This design was run with modified .lib files in place of the original ASAP7 PDK's. Gate delays, capacitances and power were changed (see the excerpt below), so these are not the results of the original ASAP7. The PDK's .lef, .gds and wire RC files are unchanged.

`src/rtl/cpu_run_monitor.sv`:
```
// cpu_run_monitor: holds a CPU in reset, runs it, and declares HALTED (repeated PC) or TIMEOUT.
// Ports: clk, rst (async active-low); start pulse; pc_valid/pc_in retired-PC stream;
//        cpu_rst to CPU; running/done/pass/fail status; cycle_cnt, instr_cnt, last_pc results.
module cpu_run_monitor #(
    parameter int          XLEN        = 32,
    parameter int          CNT_W       = 32,
    parameter int          RST_CYCLES  = 2,
    parameter int unsigned TIMEOUT     = 1000,
    parameter int          HALT_REPEAT = 4
) (
    input  logic             clk,
    input  logic             rst,
    input  logic             start,
    input  logic             pc_valid,
    input  logic [XLEN-1:0]  pc_in,
    output logic             cpu_rst,
    output logic             running,
    output logic             done,
    output logic             pass,
    output logic             fail,
    output logic [CNT_W-1:0] cycle_cnt,
    output logic [CNT_W-1:0] instr_cnt,
    output logic [XLEN-1:0]  last_pc
);
    typedef enum logic [2:0] {S_IDLE, S_RESET, S_RUN, S_HALTED, S_TIMEOUT} state_t;
    localparam logic [CNT_W-1:0] CNT_MAX  = '1;
    localparam logic [CNT_W-1:0] TMO_LAST = CNT_W'(TIMEOUT - 1);
    localparam logic [7:0]       REP_LAST = 8'(HALT_REPEAT - 1);
    localparam logic [7:0]       RST_LAST = 8'(RST_CYCLES - 1);
    state_t           state_q, state_d;
    logic [CNT_W-1:0] cycle_q, cycle_d, instr_q, instr_d;
    logic [XLEN-1:0]  last_q, last_d;
    logic [7:0]       rep_q, rep_d, rcnt_q, rcnt_d;
    logic             have_q, have_d;
    logic             cpu_rst_q, cpu_rst_d, running_q, running_d;
    logic             pass_q, pass_d, fail_q, fail_d;
    logic             rep_hit, halt, tmo;
    // The first valid PC after RESET only primes last_pc; have_pc gates the compare.
    assign rep_hit = pc_valid && have_q && (pc_in == last_q);
    assign halt    = rep_hit && (rep_q == REP_LAST);
    assign tmo     = cycle_q == TMO_LAST;
    always_comb begin
        state_d = state_q;
        cycle_d = cycle_q;
        instr_d = instr_q;
        last_d  = last_q;
        rep_d   = rep_q;
        have_d  = have_q;
        rcnt_d  = rcnt_q;
        case (state_q)
            S_IDLE, S_HALTED, S_TIMEOUT: begin
                if (start) begin
                    state_d = S_RESET;
                    cycle_d = '0;
                    instr_d = '0;
                    last_d  = '0;
                    rep_d   = '0;
                    have_d  = 1'b0;
                    rcnt_d  = '0;
                end
            end
            S_RESET: begin
                rcnt_d  = rcnt_q + 8'd1;
                state_d = (rcnt_q == RST_LAST) ? S_RUN : S_RESET;
            end
            S_RUN: begin
                cycle_d = (cycle_q == CNT_MAX) ? cycle_q : cycle_q + 1'b1;
                if (pc_valid) begin
                    instr_d = (instr_q == CNT_MAX) ? instr_q : instr_q + 1'b1;
                    last_d  = pc_in;
                    have_d  = 1'b1;
                    rep_d   = rep_hit ? ((rep_q == 8'hff) ? rep_q : rep_q + 8'd1) : 8'd0;
                end
                // Halt takes priority when both end conditions land in the same cycle.
                state_d = halt ? S_HALTED : tmo ? S_TIMEOUT : S_RUN;
            end
            default: state_d = S_IDLE;
        endcase
        cpu_rst_d = (state_d == S_IDLE) || (state_d == S_RESET);
        running_d = state_d == S_RUN;
        pass_d    = state_d == S_HALTED;
        fail_d    = state_d == S_TIMEOUT;
    end
    always_ff @(posedge clk or negedge rst) begin
        if (!rst) begin
            state_q   <= S_IDLE;
            cycle_q   <= '0;
            instr_q   <= '0;
            last_q    <= '0;
            rep_q     <= '0;
            have_q    <= 1'b0;
            rcnt_q    <= '0;
            cpu_rst_q <= 1'b1;
            running_q <= 1'b0;
            pass_q    <= 1'b0;
            fail_q    <= 1'b0;
        end else begin
            state_q   <= state_d;
            cycle_q   <= cycle_d;
            instr_q   <= instr_d;
            last_q    <= last_d;
            rep_q     <= rep_d;
            have_q    <= have_d;
            rcnt_q    <= rcnt_d;
            cpu_rst_q <= cpu_rst_d;
            running_q <= running_d;
            pass_q    <= pass_d;
            fail_q    <= fail_d;
        end
    end
    assign cpu_rst   = cpu_rst_q;
    assign running   = running_q;
    assign pass      = pass_q;
    assign fail      = fail_q;
    assign done      = pass_q | fail_q;
    assign cycle_cnt = cycle_q;
    assign instr_cnt = instr_q;
    assign last_pc   = last_q;
endmodule

```
`config.mk`:
```
export PLATFORM = asap7
export DESIGN_NAME = cpu_run_monitor
export DESIGN_NICKNAME = d
export VERILOG_FILES = /design/src/rtl/cpu_run_monitor.sv
export SDC_FILE = /design/constraint.sdc
export NUM_CORES = 1
export LEC_CHECK = 0
export ABC_AREA = 1
export BC_NLDM_LIB_FILES = /design/modified/asap7sc7p5t_AO_RVT_FF_nldm_211120.lib /design/modified/asap7sc7p5t_INVBUF_RVT_FF_nldm_220122.lib /design/modified/asap7sc7p5t_OA_RVT_FF_nldm_211120.lib /design/modified/asap7sc7p5t_SIMPLE_RVT_FF_nldm_211120.lib /design/modified/asap7sc7p5t_SEQ_RVT_FF_nldm_220123.lib
export BUFFER_PORTS_ARGS = -buffer_cell BUFx2_ASAP7_75t_R
export CORE_ASPECT_RATIO = 1.5
export CORE_UTILIZATION = 59
export CORNER = BC
export CTS_CLUSTER_DIAMETER = 50
export DETAILED_ROUTE_END_ITERATION = 10
export PLACE_DENSITY_LB_ADDON = 0.08
export SLEW_MARGIN = 25
export SYNTH_ARGS = -nofsm -noshare
export SYNTH_HDL_FRONTEND = slang
export SYNTH_SLANG_ARGS = --single-unit
export TNS_END_PERCENT = 5
```
`constraint.sdc`:
```
# times in ps, capacitances in fF
create_clock -name clk -period 517 [get_ports clk]
set_input_delay 25.85 -clock clk [delete_from_list [all_inputs] [get_ports clk]]
set_output_delay 25.85 -clock clk [all_outputs]
set_load 5 [all_outputs]
```
`asap7_excerpts/config.mk`:
```
# Excerpt of asap7/config.mk
# A value set with ?= is a default, which the design's own settings replace.
export DONT_USE_CELLS          = *x1p*_ASAP7* *xp*_ASAP7*
export DONT_USE_CELLS          += SDF* ICG*
export MIN_ROUTING_LAYER       ?= M2
export MIN_CLK_ROUTING_LAYER   ?= M4
export MAX_ROUTING_LAYER       ?= M7
```
`asap7_excerpts/tech.lef`:
```
# Excerpt of asap7/lef/asap7_tech_1x_201209.lef
LAYER M1
  TYPE ROUTING ;
  DIRECTION VERTICAL ;
  PITCH 0.036 ;
  WIDTH 0.018 ;
END M1
LAYER M2
  TYPE ROUTING ;
  DIRECTION HORIZONTAL ;
  WIDTH 0.018 ;
  PITCH 0.045 0.036 ;
END M2
LAYER M3
  TYPE ROUTING ;
  DIRECTION VERTICAL ;
  PITCH 0.036 ;
  WIDTH 0.018 ;
END M3
LAYER M4
  TYPE ROUTING ;
  DIRECTION HORIZONTAL ;
  PITCH 0.048 ;
  WIDTH 0.024 ;
END M4
LAYER M5
  TYPE ROUTING ;
  DIRECTION VERTICAL ;
  PITCH 0.048 ;
  WIDTH 0.024 ;
END M5
LAYER M6
  TYPE ROUTING ;
  DIRECTION HORIZONTAL ;
  PITCH 0.064 ;
  WIDTH 0.032 ;
END M6
LAYER M7
  TYPE ROUTING ;
  DIRECTION VERTICAL ;
  PITCH 0.064 ;
  WIDTH 0.032 ;
  TYPE ROUTING ;
  DIRECTION VERTICAL ;
END M7
# Excerpt of asap7/lef/asap7sc7p5t_28_R_1x_220121a.lef
SITE asap7sc7p5t
  CLASS CORE ;
  SIZE 0.054 BY 0.270 ;
END asap7sc7p5t
```
`asap7_excerpts/setRC.tcl`:
```
# Excerpt of asap7/setRC.tcl
# kohm/um and fF/um, for estimates until the routed wires are extracted.
set_layer_rc -layer M2 -resistance 4.62311E-02 -capacitance 1.84542E-01
set_layer_rc -layer M3 -resistance 3.63251E-02 -capacitance 1.53955E-01
set_layer_rc -layer M4 -resistance 2.03083E-02 -capacitance 1.89434E-01
set_layer_rc -layer M5 -resistance 1.93005E-02 -capacitance 1.71593E-01
set_layer_rc -layer M6 -resistance 1.18619E-02 -capacitance 1.76146E-01
set_layer_rc -layer M7 -resistance 1.25311E-02 -capacitance 1.47030E-01
set_wire_rc -signal -resistance 3.23151E-02 -capacitance 1.73323E-01
set_wire_rc -clock -resistance 5.13971E-02 -capacitance 1.44549E-01
```
`asap7_excerpts/modified/cells.lib`:
```
/* Modified .lib (not the original ASAP7 values) */
/* An excerpt, not the whole library; the values are the modified ones that the flow read. It holds,
   for a selection of cell families, the type with the most instances after synthesis of the first
   run. It also covers part of the worst setup path after synthesis of the first run. Delay tables
   are given for some arcs of that path, cut to the rows and columns near its slews and loads. Where
   several tables fit an arc's edges, the slowest sets its delay; tables that set no delay on this
   path are left out. The other tables are samples, cut to their first index points. Units and
   nominal conditions, the same in each file, are given once. Other cells, attributes and tables are
   omitted. */
/* /design/modified/asap7sc7p5t_AO_RVT_FF_nldm_211120.lib (modified) */
library (asap7sc7p5t_AO_RVT_FF_nldm_211120) {
  delay_model : table_lookup;
  capacitive_load_unit (1,ff);
  leakage_power_unit : "1pW";
  time_unit : "1ps";
  voltage_unit : "1V";
  nom_voltage : 0.77;
  lu_table_template (delay_template_7x7_x1) {
    variable_1 : input_net_transition;
    variable_2 : total_output_net_capacitance;
  }
  cell (AO22x1_ASAP7_75t_R) {
    area : 0.13122;
    leakage_power () {
      value : 48.8768;
    }
    pin (Y) {
      direction : output;
      function : "(A1 * A2) + (B1 * B2)";
      max_capacitance : 46.08;
    }
    pin (A1) {
      direction : input;
      capacitance : 0.315492;
    }
    pin (A2) {
      direction : input;
      capacitance : 0.342831;
    }
    pin (B1) {
      direction : input;
      capacitance : 0.334009;
    }
    pin (B2) {
      direction : input;
      capacitance : 0.354258;
    }
  }
  cell (AOI21x1_ASAP7_75t_R) {
    area : 0.11664;
    pin (Y) {
      direction : output;
      function : "(!A1 * !B) + (!A2 * !B)";
      max_capacitance : 23.04;
      timing () {
        related_pin : "B";
        timing_sense : negative_unate;
        timing_type : combinational;
        when : "(A1 * !A2)";
        cell_fall (delay_template_7x7_x1) {
          index_1 ("20, 40");
          index_2 ("1.44, 2.88, 5.76");
          values ( \
            "14.4109, 19.1325, 26.7134", \
            "18.4205, 24.7386, 34.5138" \
          );
        }
      }
    }
    pin (A1) {
      direction : input;
      capacitance : 0.94224;
    }
    pin (A2) {
      direction : input;
      capacitance : 0.828225;
    }
    pin (B) {
      direction : input;
      capacitance : 0.943631;
    }
  }
}
/* /design/modified/asap7sc7p5t_INVBUF_RVT_FF_nldm_220122.lib (modified) */
library (asap7sc7p5t_INVBUF_RVT_FF_nldm_211120) {
  lu_table_template (delay_template_7x7_x1) {
    variable_1 : input_net_transition;
    variable_2 : total_output_net_capacitance;
  }
  cell (BUFx2_ASAP7_75t_R) {
    area : 0.0729;
    leakage_power () {
      value : 60.885;
    }
    pin (Y) {
      direction : output;
      function : "A";
      max_capacitance : 92.16;
    }
    pin (A) {
      direction : input;
      capacitance : 0.519338;
    }
  }
  cell (BUFx6f_ASAP7_75t_R) {
    area : 0.1458;
    pin (Y) {
      direction : output;
      function : "A";
      max_capacitance : 184.32;
      timing () {
        related_pin : "A";
        timing_sense : positive_unate;
        timing_type : combinational;
        cell_rise (delay_template_7x7_x1) {
          index_1 ("20, 40, 80");
          index_2 ("11.52, 23.04, 46.08");
          values ( \
            "39.4509, 50.1938, 70.8777", \
            "46.5678, 57.3069, 78.09", \
            "55.891, 66.647, 87.1794" \
          );
        }
      }
    }
    pin (A) {
      direction : input;
      capacitance : 1.19984;
    }
  }
  cell (INVx1_ASAP7_75t_R) {
    area : 0.04374;
    leakage_power () {
      value : 22.8313;
    }
    pin (Y) {
      direction : output;
      function : "!A";
      max_capacitance : 46.08;
    }
    pin (A) {
      direction : input;
      capacitance : 0.615344;
    }
  }
  cell (INVx3_ASAP7_75t_R) {
    area : 0.0729;
    pin (Y) {
      direction : output;
      function : "!A";
      max_capacitance : 92.16;
      timing () {
        related_pin : "A";
        timing_sense : negative_unate;
        timing_type : combinational;
        cell_rise (delay_template_7x7_x1) {
          index_1 ("20, 40, 80");
          index_2 ("5.76, 11.52");
          values ( \
            "22.5331, 32.0707", \
            "30.1776, 42.7038", \
            "40.5929, 56.9789" \
          );
        }
      }
    }
    pin (A) {
      direction : input;
      capacitance : 1.7635;
    }
  }
}
/* /design/modified/asap7sc7p5t_OA_RVT_FF_nldm_211120.lib (modified) */
library (asap7sc7p5t_OA_RVT_FF_nldm_211120) {
  lu_table_template (delay_template_7x7_x1) {
    variable_1 : input_net_transition;
    variable_2 : total_output_net_capacitance;
  }
  power_lut_template (power_template_7x7_x1) {
    variable_1 : input_transition_time;
    variable_2 : total_output_net_capacitance;
  }
  cell (OAI21x1_ASAP7_75t_R) {
    area : 0.11664;
    leakage_power () {
      value : 47.6188;
    }
    pin (Y) {
      direction : output;
      function : "(!A1 * !A2) + (!B)";
      max_capacitance : 46.08;
      timing () {
        related_pin : "B";
        timing_sense : negative_unate;
        timing_type : combinational;
        when : "(!A1 * A2)";
        cell_rise (delay_template_7x7_x1) {
          index_1 ("10, 20, 40, 80");
          index_2 ("0.72, 1.44, 2.88");
          values ( \
            "7.44376, 9.12997, 11.9221", \
            "9.68688, 11.9804, 15.6285", \
            "12.7318, 15.8506, 20.8268", \
            "17.0381, 21.1347, 27.7644" \
          );
        }
      }
      internal_power () {
        related_pin : "B";
        when : "(!A1 * A2)";
        rise_power (power_template_7x7_x1) {
          index_1 ("5, 10, 20");
          index_2 ("0.72, 1.44, 2.88");
          values ( \
            "0.345215, 0.35189, 0.361174", \
            "0.337218, 0.341246, 0.349756", \
            "0.337313, 0.34037, 0.343555" \
          );
        }
      }
    }
    pin (A1) {
      direction : input;
      capacitance : 1.05333;
    }
    pin (A2) {
      direction : input;
      capacitance : 0.917082;
    }
    pin (B) {
      direction : input;
      capacitance : 1.17206;
    }
  }
}
/* /design/modified/asap7sc7p5t_SIMPLE_RVT_FF_nldm_211120.lib (modified) */
library (asap7sc7p5t_SIMPLE_RVT_FF_nldm_250407) {
  lu_table_template (delay_template_7x7) {
    variable_1 : input_net_transition;
    variable_2 : total_output_net_capacitance;
  }
  power_lut_template (power_template_7x7) {
    variable_1 : input_transition_time;
    variable_2 : total_output_net_capacitance;
  }
  cell (AND3x1_ASAP7_75t_R) {
    area : 0.08748;
    cell_leakage_power : 25.7929;
    leakage_power () {
      value : 25.7929;
    }
    pin (Y) {
      direction : output;
      function : "(A * B * C)";
      max_capacitance : 46.08;
      timing () {
        related_pin : "A";
        timing_sense : positive_unate;
        timing_type : combinational;
        cell_rise (delay_template_7x7) {
          index_1 ("5, 10");
          index_2 ("0.72, 1.44");
          values ( \
            "21.1654, 24.6053", \
            "22.8528, 26.2735" \
          );
        }
      }
    }
    pin (A) {
      direction : input;
      capacitance : 0.627189;
    }
    pin (B) {
      direction : input;
      capacitance : 0.587949;
    }
    pin (C) {
      direction : input;
      capacitance : 0.6196;
    }
  }
  cell (NAND2x1_ASAP7_75t_R) {
    area : 0.08748;
    cell_leakage_power : 57.688;
    leakage_power () {
      value : 57.688;
    }
    pin (Y) {
      direction : output;
      function : "(!A) + (!B)";
      max_capacitance : 46.08;
      timing () {
        related_pin : "B";
        timing_sense : negative_unate;
        timing_type : combinational;
        cell_fall (delay_template_7x7) {
          index_1 ("20, 40");
          index_2 ("0.72, 1.44, 2.88");
          values ( \
            "8.9565, 11.8508, 16.4503", \
            "10.7265, 14.6107, 20.6947" \
          );
        }
      }
      internal_power () {
        related_pin : "B";
        rise_power (power_template_7x7) {
          index_1 ("5, 10, 20");
          index_2 ("0.72, 1.44, 2.88");
          values ( \
            "0.150215, 0.164234, 0.177061", \
            "0.137005, 0.149168, 0.163315", \
            "0.132335, 0.139611, 0.149373" \
          );
        }
      }
    }
    pin (A) {
      direction : input;
      capacitance : 1.17609;
    }
    pin (B) {
      direction : input;
      capacitance : 1.1778;
    }
  }
  cell (NOR2x1_ASAP7_75t_R) {
    area : 0.08748;
    cell_leakage_power : 38.992;
    leakage_power () {
      value : 38.992;
    }
    pin (Y) {
      direction : output;
      function : "(!A * !B)";
      max_capacitance : 46.08;
    }
    pin (A) {
      direction : input;
      capacitance : 0.849763;
    }
    pin (B) {
      direction : input;
      capacitance : 0.861268;
    }
  }
  cell (NOR2x2_ASAP7_75t_R) {
    area : 0.1458;
    pin (Y) {
      direction : output;
      function : "(!A * !B)";
      max_capacitance : 92.16;
      timing () {
        related_pin : "B";
        timing_sense : negative_unate;
        timing_type : combinational;
        cell_fall (delay_template_7x7) {
          index_1 ("5, 10, 20, 40, 80");
          index_2 ("1.44, 2.88, 5.76, 11.52, 23.04");
          values ( \
            "8.91956, 11.7162, 17.0128, 27.3269, 47.7649", \
            "10.9547, 13.9638, 19.3219, 29.7084, 50.194", \
            "13.5812, 17.5606, 23.9351, 34.4721, 55.0276", \
            "17.0953, 22.2682, 30.602, 43.6599, 64.7765", \
            "21.77, 28.5654, 39.555, 56.7842, 83.1072" \
          );
        }
      }
    }
    pin (A) {
      direction : input;
      capacitance : 1.64448;
    }
    pin (B) {
      direction : input;
      capacitance : 1.73673;
    }
  }
  cell (OR4x1_ASAP7_75t_R) {
    area : 0.10206;
    cell_leakage_power : 46.4373;
    leakage_power () {
      value : 46.4373;
    }
    pin (Y) {
      direction : output;
      function : "(A) + (B) + (C) + (D)";
      max_capacitance : 46.08;
      timing () {
        related_pin : "A";
        timing_sense : positive_unate;
        timing_type : combinational;
        cell_rise (delay_template_7x7) {
          index_1 ("5, 10, 20");
          index_2 ("0.72, 1.44, 2.88");
          values ( \
            "12.0829, 14.5777, 19.2565", \
            "13.8094, 16.3072, 20.9996", \
            "16.1892, 18.7368, 23.4692" \
          );
        }
      }
    }
    pin (A) {
      direction : input;
      capacitance : 0.670069;
    }
    pin (B) {
      direction : input;
      capacitance : 0.625918;
    }
    pin (C) {
      direction : input;
      capacitance : 0.624581;
    }
    pin (D) {
      direction : input;
      capacitance : 0.643052;
    }
  }
  cell (TIEHIx1_ASAP7_75t_R) {
    area : 0.04374;
    cell_leakage_power : 0.639986;
    leakage_power () {
      value : 0.639986;
    }
    pin (H) {
      direction : output;
      function : "1";
    }
  }
  cell (XOR2x2_ASAP7_75t_R) {
    area : 0.16038;
    cell_leakage_power : 137.216;
    leakage_power () {
      value : 137.216;
    }
    pin (Y) {
      direction : output;
      function : "(A * !B) + (!A * B)";
      max_capacitance : 92.16;
      timing () {
        related_pin : "A";
        timing_sense : non_unate;
        timing_type : combinational;
        cell_rise (delay_template_7x7) {
          index_1 ("5, 10, 20");
          index_2 ("1.44, 2.88");
          values ( \
            "34.0328, 37.8417", \
            "36.1946, 40.0096", \
            "39.9543, 43.7725" \
          );
        }
      }
    }
    pin (A) {
      direction : input;
      capacitance : 0.746869;
    }
    pin (B) {
      direction : input;
      capacitance : 0.811305;
    }
  }
}
/* /design/modified/asap7sc7p5t_SEQ_RVT_FF_nldm_220123.lib (modified) */
library (asap7sc7p5t_SEQ_RVT_FF_nldm_220123) {
  lu_table_template (delay_template_7x7) {
    variable_1 : input_net_transition;
    variable_2 : total_output_net_capacitance;
  }
  power_lut_template (passive_power_template_7x1) {
    variable_1 : input_transition_time;
  }
  cell (DFFASRHQNx1_ASAP7_75t_R) {
    area : 0.37908;
    leakage_power () {
      value : 110.589;
    }
    pin (QN) {
      direction : output;
      function : "IQN";
      max_capacitance : 46.08;
      timing () {
        related_pin : "CLK";
        timing_sense : non_unate;
        timing_type : rising_edge;
        cell_fall (delay_template_7x7) {
          index_1 ("5, 10, 20");
          index_2 ("2.88, 5.76, 11.52");
          values ( \
            "62.6538, 75.5625, 96.3804", \
            "64.7146, 77.6194, 98.4365", \
            "68.4728, 81.3782, 102.192" \
          );
        }
      }
    }
    pin (CLK) {
      direction : input;
      capacitance : 0.447805;
      internal_power () {
        when : "(!D * !RESETN * !SETN * !QN)";
        rise_power (passive_power_template_7x1) {
          index_1 ("5, 10, 20");
          values ( \
            "0.32112, 0.316474, 0.311973" \
          );
        }
      }
    }
    pin (D) {
      direction : input;
      capacitance : 0.554852;
    }
    pin (RESETN) {
      direction : input;
      capacitance : 0.714589;
    }
    pin (SETN) {
      direction : input;
      capacitance : 1.03637;
    }
    ff (IQN,IQNN) {
      clear : "!SETN";
      clocked_on : "CLK";
      next_state : "!D";
      preset : "!RESETN";
    }
  }
}
```
The following results are with the modified .lib, not the original.
Yosys cells after proc, flatten, opt, wreduce, memory -nomap -nowiden:

Cells that the tools add are included.

* input port bits: 36
* flip-flop bits (word level): 120

* muxes and demuxes: 22
* add/sub/neg operators: 4
* reductions and logical operators: 14
* bitwise gates (word level): 1
* eq/ne operators: 20

Operators with widths (number)
* one-hot mux 32 bit (2 select lines): 3
* 2-to-1 mux 32 bit: 5
* adder 32 x 1 -> 32 bit, second input constant: 2
* equality test 32 bit, second input constant: 2
* equality test 32 x 10 -> 1 bit, second input constant: 1
* equality test 32 bit: 1
* 2-to-1 mux 8 bit: 4
* one-hot mux 8 bit (2 select lines): 2
* adder 8 x 1 -> 8 bit, second input constant: 2
* equality test 3 x 2 -> 1 bit, second input constant: 4
* 2-to-1 mux 3 bit: 3
* one-hot mux 3 bit (3 select lines): 1
* equality test 8 x 1 -> 1 bit, second input constant: 1
* equality test 8 x 2 -> 1 bit, second input constant: 1
* equality test 8 bit, second input constant: 1
* inequality test 2 bit, second input constant: 4
* AND reduction 4 bit: 2
* equality test 3 x 1 -> 1 bit, second input constant: 2
* equality test 3 bit, second input constant: 2
* zero test 3 bit: 2
* AND reduction 3 bit: 2
* nonzero test 2 bit: 2
* logical AND 1 bit: 3
* inequality test 3 bit, second input constant: 1
* other kinds (7): 8

Longest topological paths before layout:

Gate-level depths: netlist of the first run.

* depth in word-level cells: 7
* gate-level depth with buffers: 11
* depth with buffers taken out: 10

Worst setup path before layout of the first run:

OpenSTA, ideal clock, no wires.

* path type: register to register
* start: reg, netlist name fail
* end: reg instr_q[17], in the netlist instr_cnt[17]
* arrival: 363.8 ps
* clock period less this slack: 384.9 ps
* required time: 495.8 ps
* stages on the path, launching flop included: 12
* setup slack: 132.1 ps
* path buffers: 1
* setup time: 21.2 ps
* path through: DFFASRHQNx1 INVx3 NOR2x2 NAND2x1 OA21x2 NOR2x2 NOR2x2 AOI21x1 INVx4 BUFx6f NAND2x1 OAI21x1

RTL lines
* end signal, assigned: line 100 `instr_q <= instr_d;`
* end, declared: line 31 `logic [CNT_W-1:0] cycle_q, cycle_d, instr_q, instr_d;`

The excerpt's cells in the synthesized netlist of the first run:

Cells by type
* INVx1: number 156, area 6.823 µm²
* NAND2x1: number 150, area 13.122 µm²
* NOR2x1: number 131, area 11.460 µm²
* DFFASRHQNx1: number 119, area 45.111 µm²
* OAI21x1: number 103, area 12.014 µm²
* XOR2x2: number 47, area 7.538 µm²
* AO22x1: number 32, area 4.199 µm²
* AND3x1: number 29, area 2.537 µm²
* BUFx2: number 29, area 2.114 µm²
* AOI21x1: number 22, area 2.566 µm²
* OR4x1: number 15, area 1.531 µm²
* NOR2x2: number 7, area 1.021 µm²
* BUFx6f: number 4, area 0.583 µm²
* INVx3: number 2, area 0.146 µm²
* TIEHIx1: number 1, area 0.044 µm²
* other types (23): number 182, area 23.328 µm²
* total: number 1029, area 134.136 µm²

Slew, load and delay along the worst setup path after synthesis of the first run:

OpenSTA, ideal clock, no wires.

* path type: register to register
* clock arrival at the launching flip-flop: 0.0 ps

Arc by arc
* DFFASRHQNx1: timing arc CLK->QN, edge in and out rise->fall, slew at the input 0.0 ps, output load 5.37 fF, cell delay 71.8 ps, output arrival 71.8 ps
* INVx3: timing arc A->Y, edge in and out fall->rise, slew at the input 51.8 ps, output load 6.74 fF, cell delay 35.6 ps, output arrival 107.3 ps
* NOR2x2: timing arc B->Y, edge in and out rise->fall, slew at the input 43.9 ps, output load 1.89 fF, cell delay 19.2 ps, output arrival 126.5 ps
* NAND2x1: timing arc B->Y, edge in and out fall->rise, slew at the input 24.5 ps, output load 2.86 fF, cell delay 21.9 ps, output arrival 148.4 ps
* OA21x2: timing arc B->Y, edge in and out rise->rise, slew at the input 33.5 ps, output load 2.32 fF, cell delay 28.9 ps, output arrival 177.3 ps
* NOR2x2: timing arc B->Y, edge in and out rise->fall, slew at the input 15.6 ps, output load 6.54 fF, cell delay 23.3 ps, output arrival 200.6 ps
* NOR2x2: timing arc B->Y, edge in and out fall->rise, slew at the input 35.7 ps, output load 5.40 fF, cell delay 29.6 ps, output arrival 230.2 ps
* AOI21x1: timing arc B->Y, edge in and out rise->fall, slew at the input 39.2 ps, output load 3.78 fF, cell delay 27.6 ps, output arrival 257.7 ps
* INVx4: timing arc A->Y, edge in and out fall->rise, slew at the input 39.5 ps, output load 11.42 fF, cell delay 36.4 ps, output arrival 294.1 ps
* BUFx6f: timing arc A->Y, edge in and out rise->rise, slew at the input 45.7 ps, output load 11.76 fF, cell delay 48.1 ps, output arrival 342.2 ps
* NAND2x1: timing arc B->Y, edge in and out rise->fall, slew at the input 31.8 ps, output load 1.17 fF, cell delay 12.2 ps, output arrival 354.4 ps
* OAI21x1: timing arc B->Y, edge in and out fall->rise, slew at the input 21.3 ps, output load 0.55 fF, cell delay 9.3 ps, output arrival 363.8 ps

* arrival: 363.8 ps
* required time: 495.8 ps
* setup slack: 132.1 ps

The following results are with the modified .lib, not the original.
==> impl_metrics.prom, run 1 <==
# TYPE chip_impl_metric gauge
chip_impl_metric{name="synth.cell_area",unit="um^2"} 134
chip_impl_metric{name="timing.final.hold_violations",unit=""} 0
chip_impl_metric{name="yosys_warnings",unit=""} 1
chip_impl_metric{name="share_comb_of_total_power",unit="%"} 48.4
chip_impl_info{name="netlist_top_cells_area",value="DFFASRHQNx1_ASAP7_75t_R 34%, NAND2x1_ASAP7_75t_R 9.8%, OAI21x1_ASAP7_75t_R 9.0%"} 1
chip_impl_metric{name="drt.antenna.violating_nets",unit=""} 0
chip_impl_metric{name="drive_gt1_share",unit="%"} 29.6
chip_impl_metric{name="worst_ir_drop_vdd",unit="mV"} 2.78
chip_impl_metric{name="ys_async_sr_fraction",unit="%"} 100
chip_impl_metric{name="routed-via-count",unit=""} 10104
chip_impl_metric{name="fin_crit_sh",unit="%"} 87.6
chip_impl_metric{name="synthCells",unit=""} 1029
chip_impl_info{name="synth_ff_type",value="DFFASRHQNx1_ASAP7_75t_R"} 1
chip_impl_metric{name="cts_hold_repair.buffers",unit=""} 108
chip_impl_metric{name="layout.filler_cells",unit=""} 1211
chip_impl_metric{name="grt_pass1_wl",unit="mm"} 4.65
chip_impl_metric{name="switching_share",unit="%"} 49.3
chip_impl_metric{name="dp_hpwl",unit="mm"} 2.25
chip_impl_metric{name="drv_cap",unit=""} 0
chip_impl_info{name="tritoncts",value="done"} 1
chip_impl_metric{name="worst-path-max-fanout",unit=""} 46
chip_impl_metric{name="die_y_extent",unit="um"} 20.5
chip_impl_metric{name="flow.area_growth_from_synthesis",unit="%"} 22.2
chip_impl_metric{name="clock_tree.htree_level_count",unit=""} 4
chip_impl_metric{name="numCtsBuffers",unit=""} 17
chip_impl_metric{name="avgSynthCellArea",unit="um^2"} 0.130
chip_impl_metric{name="setup-violations-final",unit=""} 0
chip_impl_metric{name="dr.first_iter.drc_count",unit=""} 128
chip_impl_metric{name="drv_slew",unit=""} 0
chip_impl_metric{name="synth_sequential_area_ratio",unit="%"} 33.6
chip_impl_metric{name="synth.top_cell.area_share",unit="%"} 33.6
chip_impl_metric{name="post_drt_wl_per_cell",unit="um"} 1.92
chip_impl_metric{name="globalRoute.totalOverflow",unit=""} 0
chip_impl_metric{name="start_util",unit="%"} 59.6
chip_impl_info{name="worstHoldPathType",value="in2reg"} 1
chip_impl_metric{name="hold_slack",unit="ps"} 7.50
chip_impl_metric{name="worst-endpoint-required",unit="ps"} 624
chip_impl_metric{name="clock_skew",unit="ps"} 7.41
chip_impl_metric{name="io_buffer_count",unit=""} 136
chip_impl_metric{name="finalPower",unit="mW"} 1.37
chip_impl_info{name="unrepaired_setup_endpoints_after_global_routing",value="false"} 1
chip_impl_metric{name="clk_transition_reported_paths",unit="ps"} 24
chip_impl_metric{name="worst_slew_pin_slew",unit="ps"} 206
chip_impl_metric{name="power.net_switching",unit="mW"} 0.676
chip_impl_metric{name="pwr-share-seq",unit="%"} 27.2
chip_impl_metric{name="power_report.internal_total",unit="mW"} 0.694
chip_impl_metric{name="synth_seq_cells",unit=""} 119
chip_impl_metric{name="num_rows",unit=""} 68
chip_impl_metric{name="detail_route.vias_per_cell",unit=""} 6.60
chip_impl_metric{name="cts_setup_buffers",unit=""} 0
chip_impl_metric{name="max_freq",unit="MHz"} 2210
chip_impl_metric{name="number_of_global_route_vias_before_repair",unit=""} 9674
chip_impl_info{name="setup.worst_path.end_class",value="register"} 1
chip_impl_metric{name="worst_skew_pair.late_latency",unit="ps"} 129
chip_impl_metric{name="p_per_area",unit="nW/um^2"} 8360
chip_impl_metric{name="worst_slew_margin_rel",unit="%"} 35.7
chip_impl_info{name="yosys.cell_count.top_type",value="INVx1_ASAP7_75t_R"} 1
chip_impl_metric{name="cts.sink_count",unit=""} 119
chip_impl_metric{name="postRouteWirelength",unit="mm"} 2.93
chip_impl_metric{name="globalRouteTotalUtil",unit="%"} 12.4
chip_impl_metric{name="post_layout_nets",unit=""} 1417
chip_impl_metric{name="coreArea",unit="um^2"} 225
chip_impl_metric{name="gp_congestion",unit=""} 0.594
chip_impl_info{name="critical_path.startpoint_type",value="register"} 1
chip_impl_info{name="critical_path_class",value="reg2reg"} 1
chip_impl_info{name="ys_top_cells_by_count",value="156 x INVx1_ASAP7_75t_R, 150 x NAND2x1_ASAP7_75t_R, 131 x NOR2x1_ASAP7_75t_R"} 1
chip_impl_metric{name="finalCriticalPeriod",unit="ps"} 453
chip_impl_metric{name="pleak",unit="nW"} 57.8
chip_impl_metric{name="drcViolationCount",unit=""} 0
chip_impl_metric{name="antenna_diode_count",unit=""} 0
chip_impl_metric{name="setup_tns",unit="ps"} 0
chip_impl_metric{name="worst_ep_arrival",unit="ps"} 560
chip_impl_info{name="synthDominantAreaCellType",value="DFFASRHQNx1_ASAP7_75t_R"} 1
chip_impl_metric{name="synth_cell_type_count",unit=""} 38
chip_impl_metric{name="maximum_number_of_pins_on_one_net_before_global_route_repair",unit=""} 49
chip_impl_metric{name="drt_pre_antenna_iters",unit=""} 2
chip_impl_metric{name="num_io_pins",unit=""} 137
chip_impl_metric{name="clock_tree.buffer_depth",unit=""} 2
chip_impl_metric{name="floorplan.die_area",unit="um^2"} 293
chip_impl_info{name="root_buf_cell",value="BUFx4_ASAP7_75t_R"} 1
chip_impl_info{name="status",value="completed"} 1
chip_impl_metric{name="power.share.clock",unit="%"} 24.4
chip_impl_metric{name="die_x",unit="um"} 14.3
==> area by class of cell <==
type                            instances  area (um^2)  share of cell area [%]
Clock buffer                           19         3.78                    2.30
Tie cell                              119         5.21                    3.17
Multi-Input combinational cell        708         78.6                    47.9
Clock inverter                         13         1.36                   0.827
Timing Repair Buffer                  252         18.6                    11.4
Tap cell                              136         3.97                    2.42
Inverter                              164         7.35                    4.48
Sequential cell                       119         45.1                    27.5
==> final timing paths <==
kind / depth (start not counted) / slack (ps) / start / to
worst max register to register: 9 / 64 / fail / instr_cnt[20]
worst max-delay path: 9 / 64 / fail / instr_cnt[20]
min in group asynchronous: 4 / 8 / rst / instr_cnt[5]
max in group asynchronous: 4 / 412 / rst / cpu_rst
worst min register to register: 1 / 55 / rcnt_q[6] / rcnt_q[6]
worst min-delay path: 5 / 7 / pc_in[8] / last_pc[8]
==> logic make-up after synthesis <==
logic type / synth area share, %
compound gates: 18.9
xor+xnor: 7.77
buf+inv: 7.79
flops: 33.6
other cells: 0.0326
simple gates: 31.9
==> power by group through the flow <==
stage          clock network [mW]  registers [mW]  logic, mW
2_1_floorplan                   0           0.366      0.528
3_3_place_gp                    0           0.379      0.613
3_5_place_dp                    0           0.380      0.618
4_1_cts                     0.338           0.372      0.661
5_1_grt                     0.351           0.377      0.694
6_report                    0.334           0.373      0.663
==> cells in the final DEF, fill, tap and decap left out, types with 6 or more instances in the layout <==
cell,Yosys,final
AO22x1_ASAP7_75t_R,32,32
OR4x1_ASAP7_75t_R,15,15
BUFx3_ASAP7_75t_R,2,8
INVx3_ASAP7_75t_R,2,6
INVx4_ASAP7_75t_R,1,6
AO21x1_ASAP7_75t_R,17,17
NAND2x1_ASAP7_75t_R,150,150
TIEHIx1_ASAP7_75t_R,1,119
BUFx2_ASAP7_75t_R,29,242
DFFASRHQNx1_ASAP7_75t_R,119,119
NOR2x1_ASAP7_75t_R,131,130
AND3x1_ASAP7_75t_R,29,29
OAI22x1_ASAP7_75t_R,13,13
BUFx10_ASAP7_75t_R,0,16
OA21x2_ASAP7_75t_R,13,13
NAND3x1_ASAP7_75t_R,32,32
NOR2x2_ASAP7_75t_R,7,8
AOI21x1_ASAP7_75t_R,22,22
XNOR2x2_ASAP7_75t_R,18,18
NOR3x1_ASAP7_75t_R,16,16
INVx1_ASAP7_75t_R,156,156
OAI21x1_ASAP7_75t_R,103,103
XOR2x2_ASAP7_75t_R,47,47
AND4x1_ASAP7_75t_R,10,10
AND2x2_ASAP7_75t_R,24,24
==> critical path: stages (launching register included) <==
cell and delay [ps]:
DFFASRHQNx1_ASAP7_75t_R 82, NAND2x1_ASAP7_75t_R 32, NOR2x2_ASAP7_75t_R 63, NAND2x1_ASAP7_75t_R 39, INVx2_ASAP7_75t_R 21, NOR2x2_ASAP7_75t_R 29, AOI21x1_ASAP7_75t_R 28, INVx4_ASAP7_75t_R 83
NAND2x1_ASAP7_75t_R 19, OAI21x1_ASAP7_75t_R 12
==> registers in the layout, summed over array words and instances (netlist names), 2 cells and up <==
name	cells
state_q	2
last_pc	32
rcnt_q	8
instr_cnt	32
rep_q	8
cycle_cnt	32
==> metrics by stage <==
step                      area [um^2]  setup WS [ps]  cells  utilization (%)
after floorplan                   139            132   1147                -
final                             164           64.0   1530             72.9
after global placement            151           86.1   1390             67.0
after detailed placement          151           78.4   1390             67.0
after CTS                         164           75.2   1530             72.9
after global routing              164           50.0   1530             72.9
==> metal layers <==
layer / track usage (%) / wire (um) / share of wire [%] / up-vias
M1: - / - / - / 3899
M2: 23.0 / 912 / 31 / 5636
M3: 30.5 / 1710 / 58 / 491
M4: 3.34 / 231 / 7.9 / 78
M5: 2.76 / 72 / 2.5 / 0
M6: 0 / 0 / 0 / 0
M7: 0 / 0 / 0 / -
(Power assumes the default switching activity.)
==> run 2, diff against run 1 <==
- CORE_UTILIZATION: 59 -> 40
The following results are with the modified .lib, not the original.
==> run 2 against run 1 <==
- worst hold slack worse by 2.5 ps
- count of clock-buffer cells in the layout is 1 higher
- final cell count rose by 1.4%
- die area up 41%
- critical path type unchanged
- critical endpoint is now instr_cnt[25]
- highest routed layer unchanged
==> impl_metrics.prom, run 2 (synthesized netlist as in run 1, its figures left out) <==
# TYPE chip_impl_metric gauge
chip_impl_info{name="min_delay_worst_endpoint",value="last_pc[25]"} 1
chip_impl_metric{name="cts.sink_count",unit=""} 119
chip_impl_metric{name="dp_hpwl",unit="mm"} 2.45
chip_impl_metric{name="post_drt_wl_per_cell",unit="um"} 2.05
chip_impl_info{name="unrepaired_setup_endpoints_after_global_routing",value="false"} 1
chip_impl_metric{name="worst-path-max-fanout",unit=""} 46
chip_impl_metric{name="die_x",unit="um"} 17.0
chip_impl_metric{name="timing.final.hold_violations",unit=""} 0
chip_impl_metric{name="io_buffer_count",unit=""} 136
chip_impl_info{name="setup.worst_path.end_class",value="register"} 1
chip_impl_metric{name="globalRouteTotalUtil",unit="%"} 9.60
chip_impl_metric{name="grt_pass1_wl",unit="mm"} 4.92
chip_impl_metric{name="post_layout_nets",unit=""} 1411
chip_impl_metric{name="dr.first_iter.drc_count",unit=""} 177
chip_impl_metric{name="num_rows",unit=""} 82
chip_impl_metric{name="setup-violations-final",unit=""} 0
chip_impl_metric{name="clk_transition_reported_paths",unit="ps"} 20
chip_impl_metric{name="coreArea",unit="um^2"} 330
chip_impl_metric{name="drt_pre_antenna_iters",unit=""} 4
chip_impl_metric{name="worst-r2r-setup-slack",unit="ps"} 82
chip_impl_metric{name="floorplan.die_area",unit="um^2"} 414
chip_impl_metric{name="number_of_global_route_vias_before_repair",unit=""} 9402
chip_impl_info{name="worstHoldPathType",value="in2reg"} 1
chip_impl_info{name="worst_r2r_startpoint",value="fail"} 1
chip_impl_metric{name="start_util",unit="%"} 40.7
chip_impl_info{name="critical_path_class",value="reg2reg"} 1
chip_impl_metric{name="worst_slew_margin_rel",unit="%"} 36.4
chip_impl_info{name="status",value="completed"} 1
chip_impl_info{name="tritoncts",value="done"} 1
chip_impl_metric{name="detail_route.vias_per_cell",unit=""} 6.34
chip_impl_metric{name="clock_tree.buffer_depth",unit=""} 2
chip_impl_metric{name="clock_tree.htree_level_count",unit=""} 4
chip_impl_metric{name="drcViolationCount",unit=""} 0
chip_impl_metric{name="pleak",unit="nW"} 59.3
chip_impl_metric{name="drive_gt1_share",unit="%"} 29.3
chip_impl_metric{name="maximum_number_of_pins_on_one_net_before_global_route_repair",unit=""} 47
chip_impl_metric{name="final-instance-count-excl-fill",unit=""} 1552
chip_impl_metric{name="fin_crit_sh",unit="%"} 84.1
chip_impl_metric{name="gp_congestion",unit=""} 0.545
chip_impl_metric{name="drv_cap",unit=""} 0
chip_impl_info{name="hold_path.startpoint",value="pc_in[25]"} 1
chip_impl_metric{name="p_per_area",unit="nW/um^2"} 8980
chip_impl_metric{name="num_io_pins",unit=""} 137
chip_impl_info{name="root_buf_cell",value="BUFx8_ASAP7_75t_R"} 1
chip_impl_metric{name="antenna_diode_count",unit=""} 0
chip_impl_metric{name="max_freq",unit="MHz"} 2300
chip_impl_metric{name="worst_skew_pair.late_latency",unit="ps"} 121
chip_impl_metric{name="cts_setup_buffers",unit=""} 0
chip_impl_info{name="final_cell_mix",value="237 x BUFx2_ASAP7_75t_R, 156 x INVx1_ASAP7_75t_R, 150 x NAND2x1_ASAP7_75t_R"} 1
chip_impl_info{name="reg2reg_to",value="instr_cnt[25]"} 1
chip_impl_metric{name="flow.area_growth_from_synthesis",unit="%"} 24.2
chip_impl_metric{name="die_y_extent",unit="um"} 24.4
chip_impl_metric{name="postRouteWirelength",unit="mm"} 3.18
chip_impl_metric{name="clock_skew",unit="ps"} 9.39
chip_impl_metric{name="postLayoutCoreUtil",unit="%"} 50.5
chip_impl_info{name="critical_path.startpoint_type",value="register"} 1
chip_impl_metric{name="globalRoute.totalOverflow",unit=""} 0
chip_impl_metric{name="drt.antenna.violating_nets",unit=""} 0
chip_impl_metric{name="numPlacedInstances",unit=""} 1417
chip_impl_metric{name="worst_ir_drop_vdd",unit="mV"} 3.63
chip_impl_metric{name="finalCriticalPeriod",unit="ps"} 435
chip_impl_info{name="layout_commonest_cell",value="BUFx2_ASAP7_75t_R"} 1
chip_impl_metric{name="worst_ep_arrival",unit="ps"} 531
chip_impl_metric{name="hold_path_depth",unit=""} 4
chip_impl_metric{name="setup_tns",unit="ps"} 0
chip_impl_metric{name="worst_slew_pin_slew",unit="ps"} 203
chip_impl_metric{name="worst-endpoint-required",unit="ps"} 613
chip_impl_metric{name="routed-via-count",unit=""} 9842
chip_impl_metric{name="drv_slew",unit=""} 0
chip_impl_metric{name="timing.reg2reg.worst_path_depth",unit=""} 9
chip_impl_metric{name="numCtsBuffers",unit=""} 17
[run 2: final cells by class]
| type | count | area, um^2 |
|---|---|---|
| fillers | 1900 | 163 |
| repair buffers | 246 | 18.2 |
| tie cells | 119 | 5.21 |
| well taps | 164 | 4.78 |
| clock inverters | 12 | 1.30 |
| clock buffers | 20 | 6.01 |
| flip-flops and latches | 119 | 45.1 |
| inverters | 164 | 7.35 |
| multi-input cells | 708 | 78.6 |
[run 2: timing repair]
item / in CTS / in global routing
hold buffers: 103 / 0
endpoints found under the setup margin: 0 / 0
endpoints found under the hold margin: 91 / 0
[run 2: power breakdown]
part           internal, mW  total, mW  switching [mW]  leakage (nW)
combinational         0.212      0.658           0.446          47.5
clock                 0.287      0.465           0.178          4.82
sequential            0.298      0.374          0.0756          7.02
[run 2: through the flow]
| stage | instance area [um^2] | hold slack (ps) | setup WS [ps] | total power [mW] |
|---|---|---|---|---|
| final | 167 | 4.96 | 82.0 | 1.50 |
| after CTS | 167 | 1.30 | 82.4 | 1.51 |
| after global placement | 152 | 52.4 | 96.9 | 1.00 |
| after global routing | 167 | 3.50 | 62.8 | 1.56 |
| after floorplan | 139 | -8.71 | 132 | 0.893 |
| after detailed placement | 152 | 53.0 | 86.9 | 1.00 |
[run 2: how the worst max path moves through the flow]
stage	start	end	slack (ps)	cells past startpoint
after floorplan	fail	instr_cnt[17]	132	11
after global placement	fail	instr_cnt[18]	97	9
after detailed placement	fail	instr_cnt[9]	87	9
after CTS	fail	instr_cnt[9]	82	9
after global routing	fail	instr_cnt[16]	63	9
final	fail	instr_cnt[25]	82	9
[run 2: worst max-delay path, stage by stage (launching register included)]
cell	delay [ps]
DFFASRHQNx1_ASAP7_75t_R	82
NAND2x1_ASAP7_75t_R	33
NOR2x2_ASAP7_75t_R	59
NAND2x1_ASAP7_75t_R	38
INVx2_ASAP7_75t_R	21
NOR2x2_ASAP7_75t_R	22
AOI21x1_ASAP7_75t_R	24
INVx4_ASAP7_75t_R	86
NAND2x1_ASAP7_75t_R	18
OAI21x1_ASAP7_75t_R	12
[run 2: metal layers]
layer / global-route usage [%] / vias to the layer above / routed length (um)
M7: 0 / - / 0
M6: 0 / 0 / 0
M5: 2.38 / 0 / 63
M4: 2.96 / 59 / 220
M3: 22.4 / 337 / 1790
M2: 18.4 / 5559 / 1110
M1: - / 3887 / -
==> run 3, diff against run 2 <==
- ABC_AREA: 1 -> 0
- clock period: 517 -> 400 ps (I/O delays scaled with it)
The following results are with the modified .lib, not the original.
==> run 3 against run 2 <==
- maximum frequency is 19% higher
- flip-flop and latch count unchanged
- first-iteration DRC count decreased by 9.0%
- worst hold slack better by 4.1 ps
- final area decreased by 17%
- power increased by 5.9%
- critical path type unchanged
- clock skew decreased by 2.7 ps
- combinational power is 4.6% higher
- critical path depth down 2
- largest power group unchanged
- non-clock buffer count grew 39
- core utilization up 2.0 points
==> impl_metrics.prom, run 3 <==
# TYPE chip_impl_metric gauge
chip_impl_metric{name="worst-path-max-fanout",unit=""} 28
chip_impl_metric{name="share_comb_of_total_power",unit="%"} 43.5
chip_impl_info{name="ys_top_cells_by_count",value="121 x INVx1_ASAP7_75t_R, 119 x DFFASRHQNx1_ASAP7_75t_R, 64 x AO21x1_ASAP7_75t_R"} 1
chip_impl_metric{name="worst-endpoint-required",unit="ps"} 509
chip_impl_metric{name="synth.cell_area",unit="um^2"} 107
chip_impl_metric{name="num_rows",unit=""} 73
chip_impl_metric{name="hold_slack",unit="ps"} 9.10
chip_impl_metric{name="routed-via-count",unit=""} 8472
chip_impl_metric{name="number_of_global_route_vias_before_repair",unit=""} 7930
chip_impl_metric{name="globalRouteTotalUtil",unit="%"} 9.51
chip_impl_metric{name="setup_tns",unit="ps"} 0
chip_impl_metric{name="wl_m3",unit="mm"} 1.36
chip_impl_metric{name="layout.filler_cells",unit=""} 1498
chip_impl_metric{name="synthCells",unit=""} 777
chip_impl_info{name="critical_path_class",value="reg2reg"} 1
chip_impl_metric{name="ys_async_sr_fraction",unit="%"} 100
chip_impl_metric{name="dr.first_iter.drc_count",unit=""} 161
chip_impl_metric{name="worst_slew_pin_slew",unit="ps"} 121
chip_impl_metric{name="postRouteWirelength",unit="mm"} 2.57
chip_impl_info{name="synth_ff_type",value="DFFASRHQNx1_ASAP7_75t_R"} 1
chip_impl_metric{name="synth_cell_type_count",unit=""} 39
chip_impl_metric{name="io_buffer_count",unit=""} 136
chip_impl_metric{name="gp_congestion",unit=""} 0.566
chip_impl_metric{name="post_drt_wl_per_cell",unit="um"} 1.98
chip_impl_metric{name="detail_route.vias_per_cell",unit=""} 6.53
chip_impl_metric{name="drv_cap",unit=""} 0
chip_impl_info{name="synthDominantAreaCellType",value="DFFASRHQNx1_ASAP7_75t_R"} 1
chip_impl_metric{name="drv_slew",unit=""} 0
chip_impl_metric{name="synth_seq_cells",unit=""} 119
chip_impl_metric{name="pwr-share-seq",unit="%"} 27.5
chip_impl_metric{name="drcViolationCount",unit=""} 0
chip_impl_metric{name="yosys_warnings",unit=""} 1
chip_impl_metric{name="synth_xor_xnor_area_share",unit="%"} 7.48
chip_impl_metric{name="maximum_number_of_pins_on_one_net_before_global_route_repair",unit=""} 44
chip_impl_metric{name="max_freq",unit="MHz"} 2730
chip_impl_metric{name="coreArea",unit="um^2"} 263
chip_impl_metric{name="die_x",unit="um"} 15.4
chip_impl_metric{name="drive_gt1_share",unit="%"} 43.5
chip_impl_metric{name="antenna_diode_count",unit=""} 0
chip_impl_metric{name="hold_path_depth",unit=""} 6
chip_impl_metric{name="setup-violations-final",unit=""} 0
chip_impl_info{name="netlist_top_cells_area",value="DFFASRHQNx1_ASAP7_75t_R 42%, XNOR2x2_ASAP7_75t_R 5.5%, AO21x1_ASAP7_75t_R 5.2%"} 1
chip_impl_metric{name="post_layout_nets",unit=""} 1175
chip_impl_metric{name="drt.antenna.violating_nets",unit=""} 0
chip_impl_metric{name="numCtsBuffers",unit=""} 17
chip_impl_metric{name="power.share.clock",unit="%"} 29.0
chip_impl_metric{name="fin_crit_sh",unit="%"} 91.5
chip_impl_info{name="layout_commonest_cell",value="BUFx2_ASAP7_75t_R"} 1
chip_impl_metric{name="clock_tree.buffer_depth",unit=""} 2
chip_impl_metric{name="globalRoute.totalOverflow",unit=""} 0
chip_impl_metric{name="worst_ep_arrival",unit="ps"} 475
chip_impl_metric{name="clk_transition_reported_paths",unit="ps"} 22
chip_impl_metric{name="pleak",unit="nW"} 47.5
chip_impl_metric{name="wl_m4",unit="um"} 214
chip_impl_info{name="setup.worst_path.end_class",value="register"} 1
chip_impl_metric{name="clock_tree.htree_level_count",unit=""} 4
chip_impl_metric{name="start_util",unit="%"} 40.8
chip_impl_metric{name="worst_skew_pair.late_latency",unit="ps"} 128
chip_impl_metric{name="timing.reg2reg.worst_path_depth",unit=""} 7
chip_impl_metric{name="synthAdderAreaFrac",unit="%"} 0
chip_impl_metric{name="timing.final.hold_violations",unit=""} 0
chip_impl_metric{name="worst_ir_drop_vdd",unit="mV"} 3.61
chip_impl_metric{name="m2Wirelength",unit="um"} 929
chip_impl_metric{name="power.net_switching",unit="mW"} 0.624
chip_impl_metric{name="power_report.internal_total",unit="mW"} 0.961
chip_impl_metric{name="yosys.area_share.simple",unit="%"} 21.1
chip_impl_info{name="unrepaired_setup_endpoints_after_global_routing",value="false"} 1
chip_impl_metric{name="p_per_area",unit="nW/um^2"} 11500
chip_impl_metric{name="avgSynthCellArea",unit="um^2"} 0.138
chip_impl_info{name="yosys.cell_count.top_type",value="INVx1_ASAP7_75t_R"} 1
chip_impl_metric{name="synth_compound_gate_area_share",unit="%"} 19.3
chip_impl_metric{name="num_io_pins",unit=""} 137
chip_impl_metric{name="switching_share",unit="%"} 39.4
chip_impl_metric{name="die_y_extent",unit="um"} 22.1
chip_impl_metric{name="finalPower",unit="mW"} 1.58
chip_impl_info{name="synth_comb_area_leader",value="simple AND/OR/NAND/NOR gates"} 1
chip_impl_info{name="critical_path.startpoint_type",value="register"} 1
chip_impl_metric{name="flow.area_growth_from_synthesis",unit="%"} 28.8
chip_impl_metric{name="cts.sink_count",unit=""} 119
chip_impl_info{name="tritoncts",value="done"} 1
chip_impl_metric{name="worst_slew_margin_rel",unit="%"} 62.1
chip_impl_metric{name="worst-r2r-setup-slack",unit="ps"} 34
chip_impl_info{name="root_buf_cell",value="BUFx4_ASAP7_75t_R"} 1
chip_impl_info{name="status",value="completed"} 1
chip_impl_metric{name="synth_sequential_area_ratio",unit="%"} 42.1
chip_impl_info{name="worstHoldPathType",value="in2reg"} 1
chip_impl_metric{name="drt_pre_antenna_iters",unit=""} 4
chip_impl_metric{name="floorplan.die_area",unit="um^2"} 339
chip_impl_metric{name="clock_skew",unit="ps"} 6.69
chip_impl_metric{name="synth.top_cell.area_share",unit="%"} 42.1
chip_impl_metric{name="dp_hpwl",unit="mm"} 1.84
chip_impl_metric{name="finalCriticalPeriod",unit="ps"} 366
chip_impl_metric{name="grt_pass1_wl",unit="mm"} 4.05
chip_impl_info{name="final_cell_mix",value="278 x BUFx2_ASAP7_75t_R, 121 x INVx1_ASAP7_75t_R, 119 x DFFASRHQNx1_ASAP7_75t_R, 119 x TIEHIx1_ASAP7_75t_R, 64 x AO21x1_ASAP7_75t_R"} 1
-- run 3: cell count changes after synthesis, sizes merged, moves of 34 or more --
cell,change
OA21,+36
AO21,+49
NOR2,-115
OAI21,-75
NAND2,-135
XOR2,-34
INV,-41
-- run 3: worst paths after layout --
check	start	end
setup / recovery	state_q[0]	last_pc[11]
hold / removal	start	cycle_cnt[27]
setup reg to reg	state_q[0]	last_pc[11]
max in group asynchronous	rst	cpu_rst
min in group asynchronous	rst	cycle_cnt[7]
hold reg to reg	have_q	have_q
-- run 3: worst max-delay path: stages, from the launching register on --
cell and delay [ps]:
DFFASRHQNx1_ASAP7_75t_R 85, AND2x2_ASAP7_75t_R 36, AO21x2_ASAP7_75t_R 34, NAND2x2_ASAP7_75t_R 46, BUFx6f_ASAP7_75t_R 64, AO21x1_ASAP7_75t_R 27
OA21x2_ASAP7_75t_R 21, BUFx2_ASAP7_75t_R 27
-- run 3: routing by layer --
layer,up-vias,part of all wire [%],GRT usage [%]
M7,-,0,0
M4,65,8.3,3.35
M6,0,0,0
M5,0,2.4,2.55
M1,3260,-,-
M2,4745,36,19.7
M3,402,53,20.6
-- run 3: area by class of cell --
cell class / instances / area [um^2] / share of cell area, %
timing repair buffer: 285 / 21.4 / 15.5
tap: 146 / 4.26 / 3.08
inverter: 123 / 5.41 / 3.92
multi-input combinational: 474 / 51.4 / 37.2
clock buffer: 32 / 5.35 / 3.87
tie: 119 / 5.21 / 3.77
sequential: 119 / 45.1 / 32.7
-- run 3: power groups by stage --
stage / registers (mW) / logic [mW] / clock network (mW)
6_report: 0.436 / 0.688 / 0.460
5_1_grt: 0.442 / 0.724 / 0.487
4_1_cts: 0.437 / 0.690 / 0.469
3_5_place_dp: 0.446 / 0.625 / 0
3_3_place_gp: 0.445 / 0.625 / 0
2_1_floorplan: 0.433 / 0.525 / 0
-- run 3: logic make-up (layout without fill, tap and decap cells) --
logic type	after synthesis	after routing
compound gates	192	192
xor+xnor	50	50
buf+inv	183	440
flops	119	119
other cells	1	119
simple gates	232	232
-- run 3: through the flow --
| step | utilization [%] | cell area [um^2] | cells | setup slack, ps |
|---|---|---|---|---|
| 2_1_floorplan | - | 112 | 895 | 29.0 |
| 3_3_place_gp | 46.7 | 123 | 1130 | 55.2 |
| 3_5_place_dp | 46.7 | 123 | 1130 | 51.2 |
| 4_1_cts | 52.5 | 138 | 1298 | 35.1 |
| 5_1_grt | 52.5 | 138 | 1298 | 19.6 |
| 6_report | 52.5 | 138 | 1298 | 34.1 |
-- run 3: repair_timing --
item	in CTS	in global routing
setup buffers	0	0
hold endpoints to repair	122	0
hold buffers	136	0
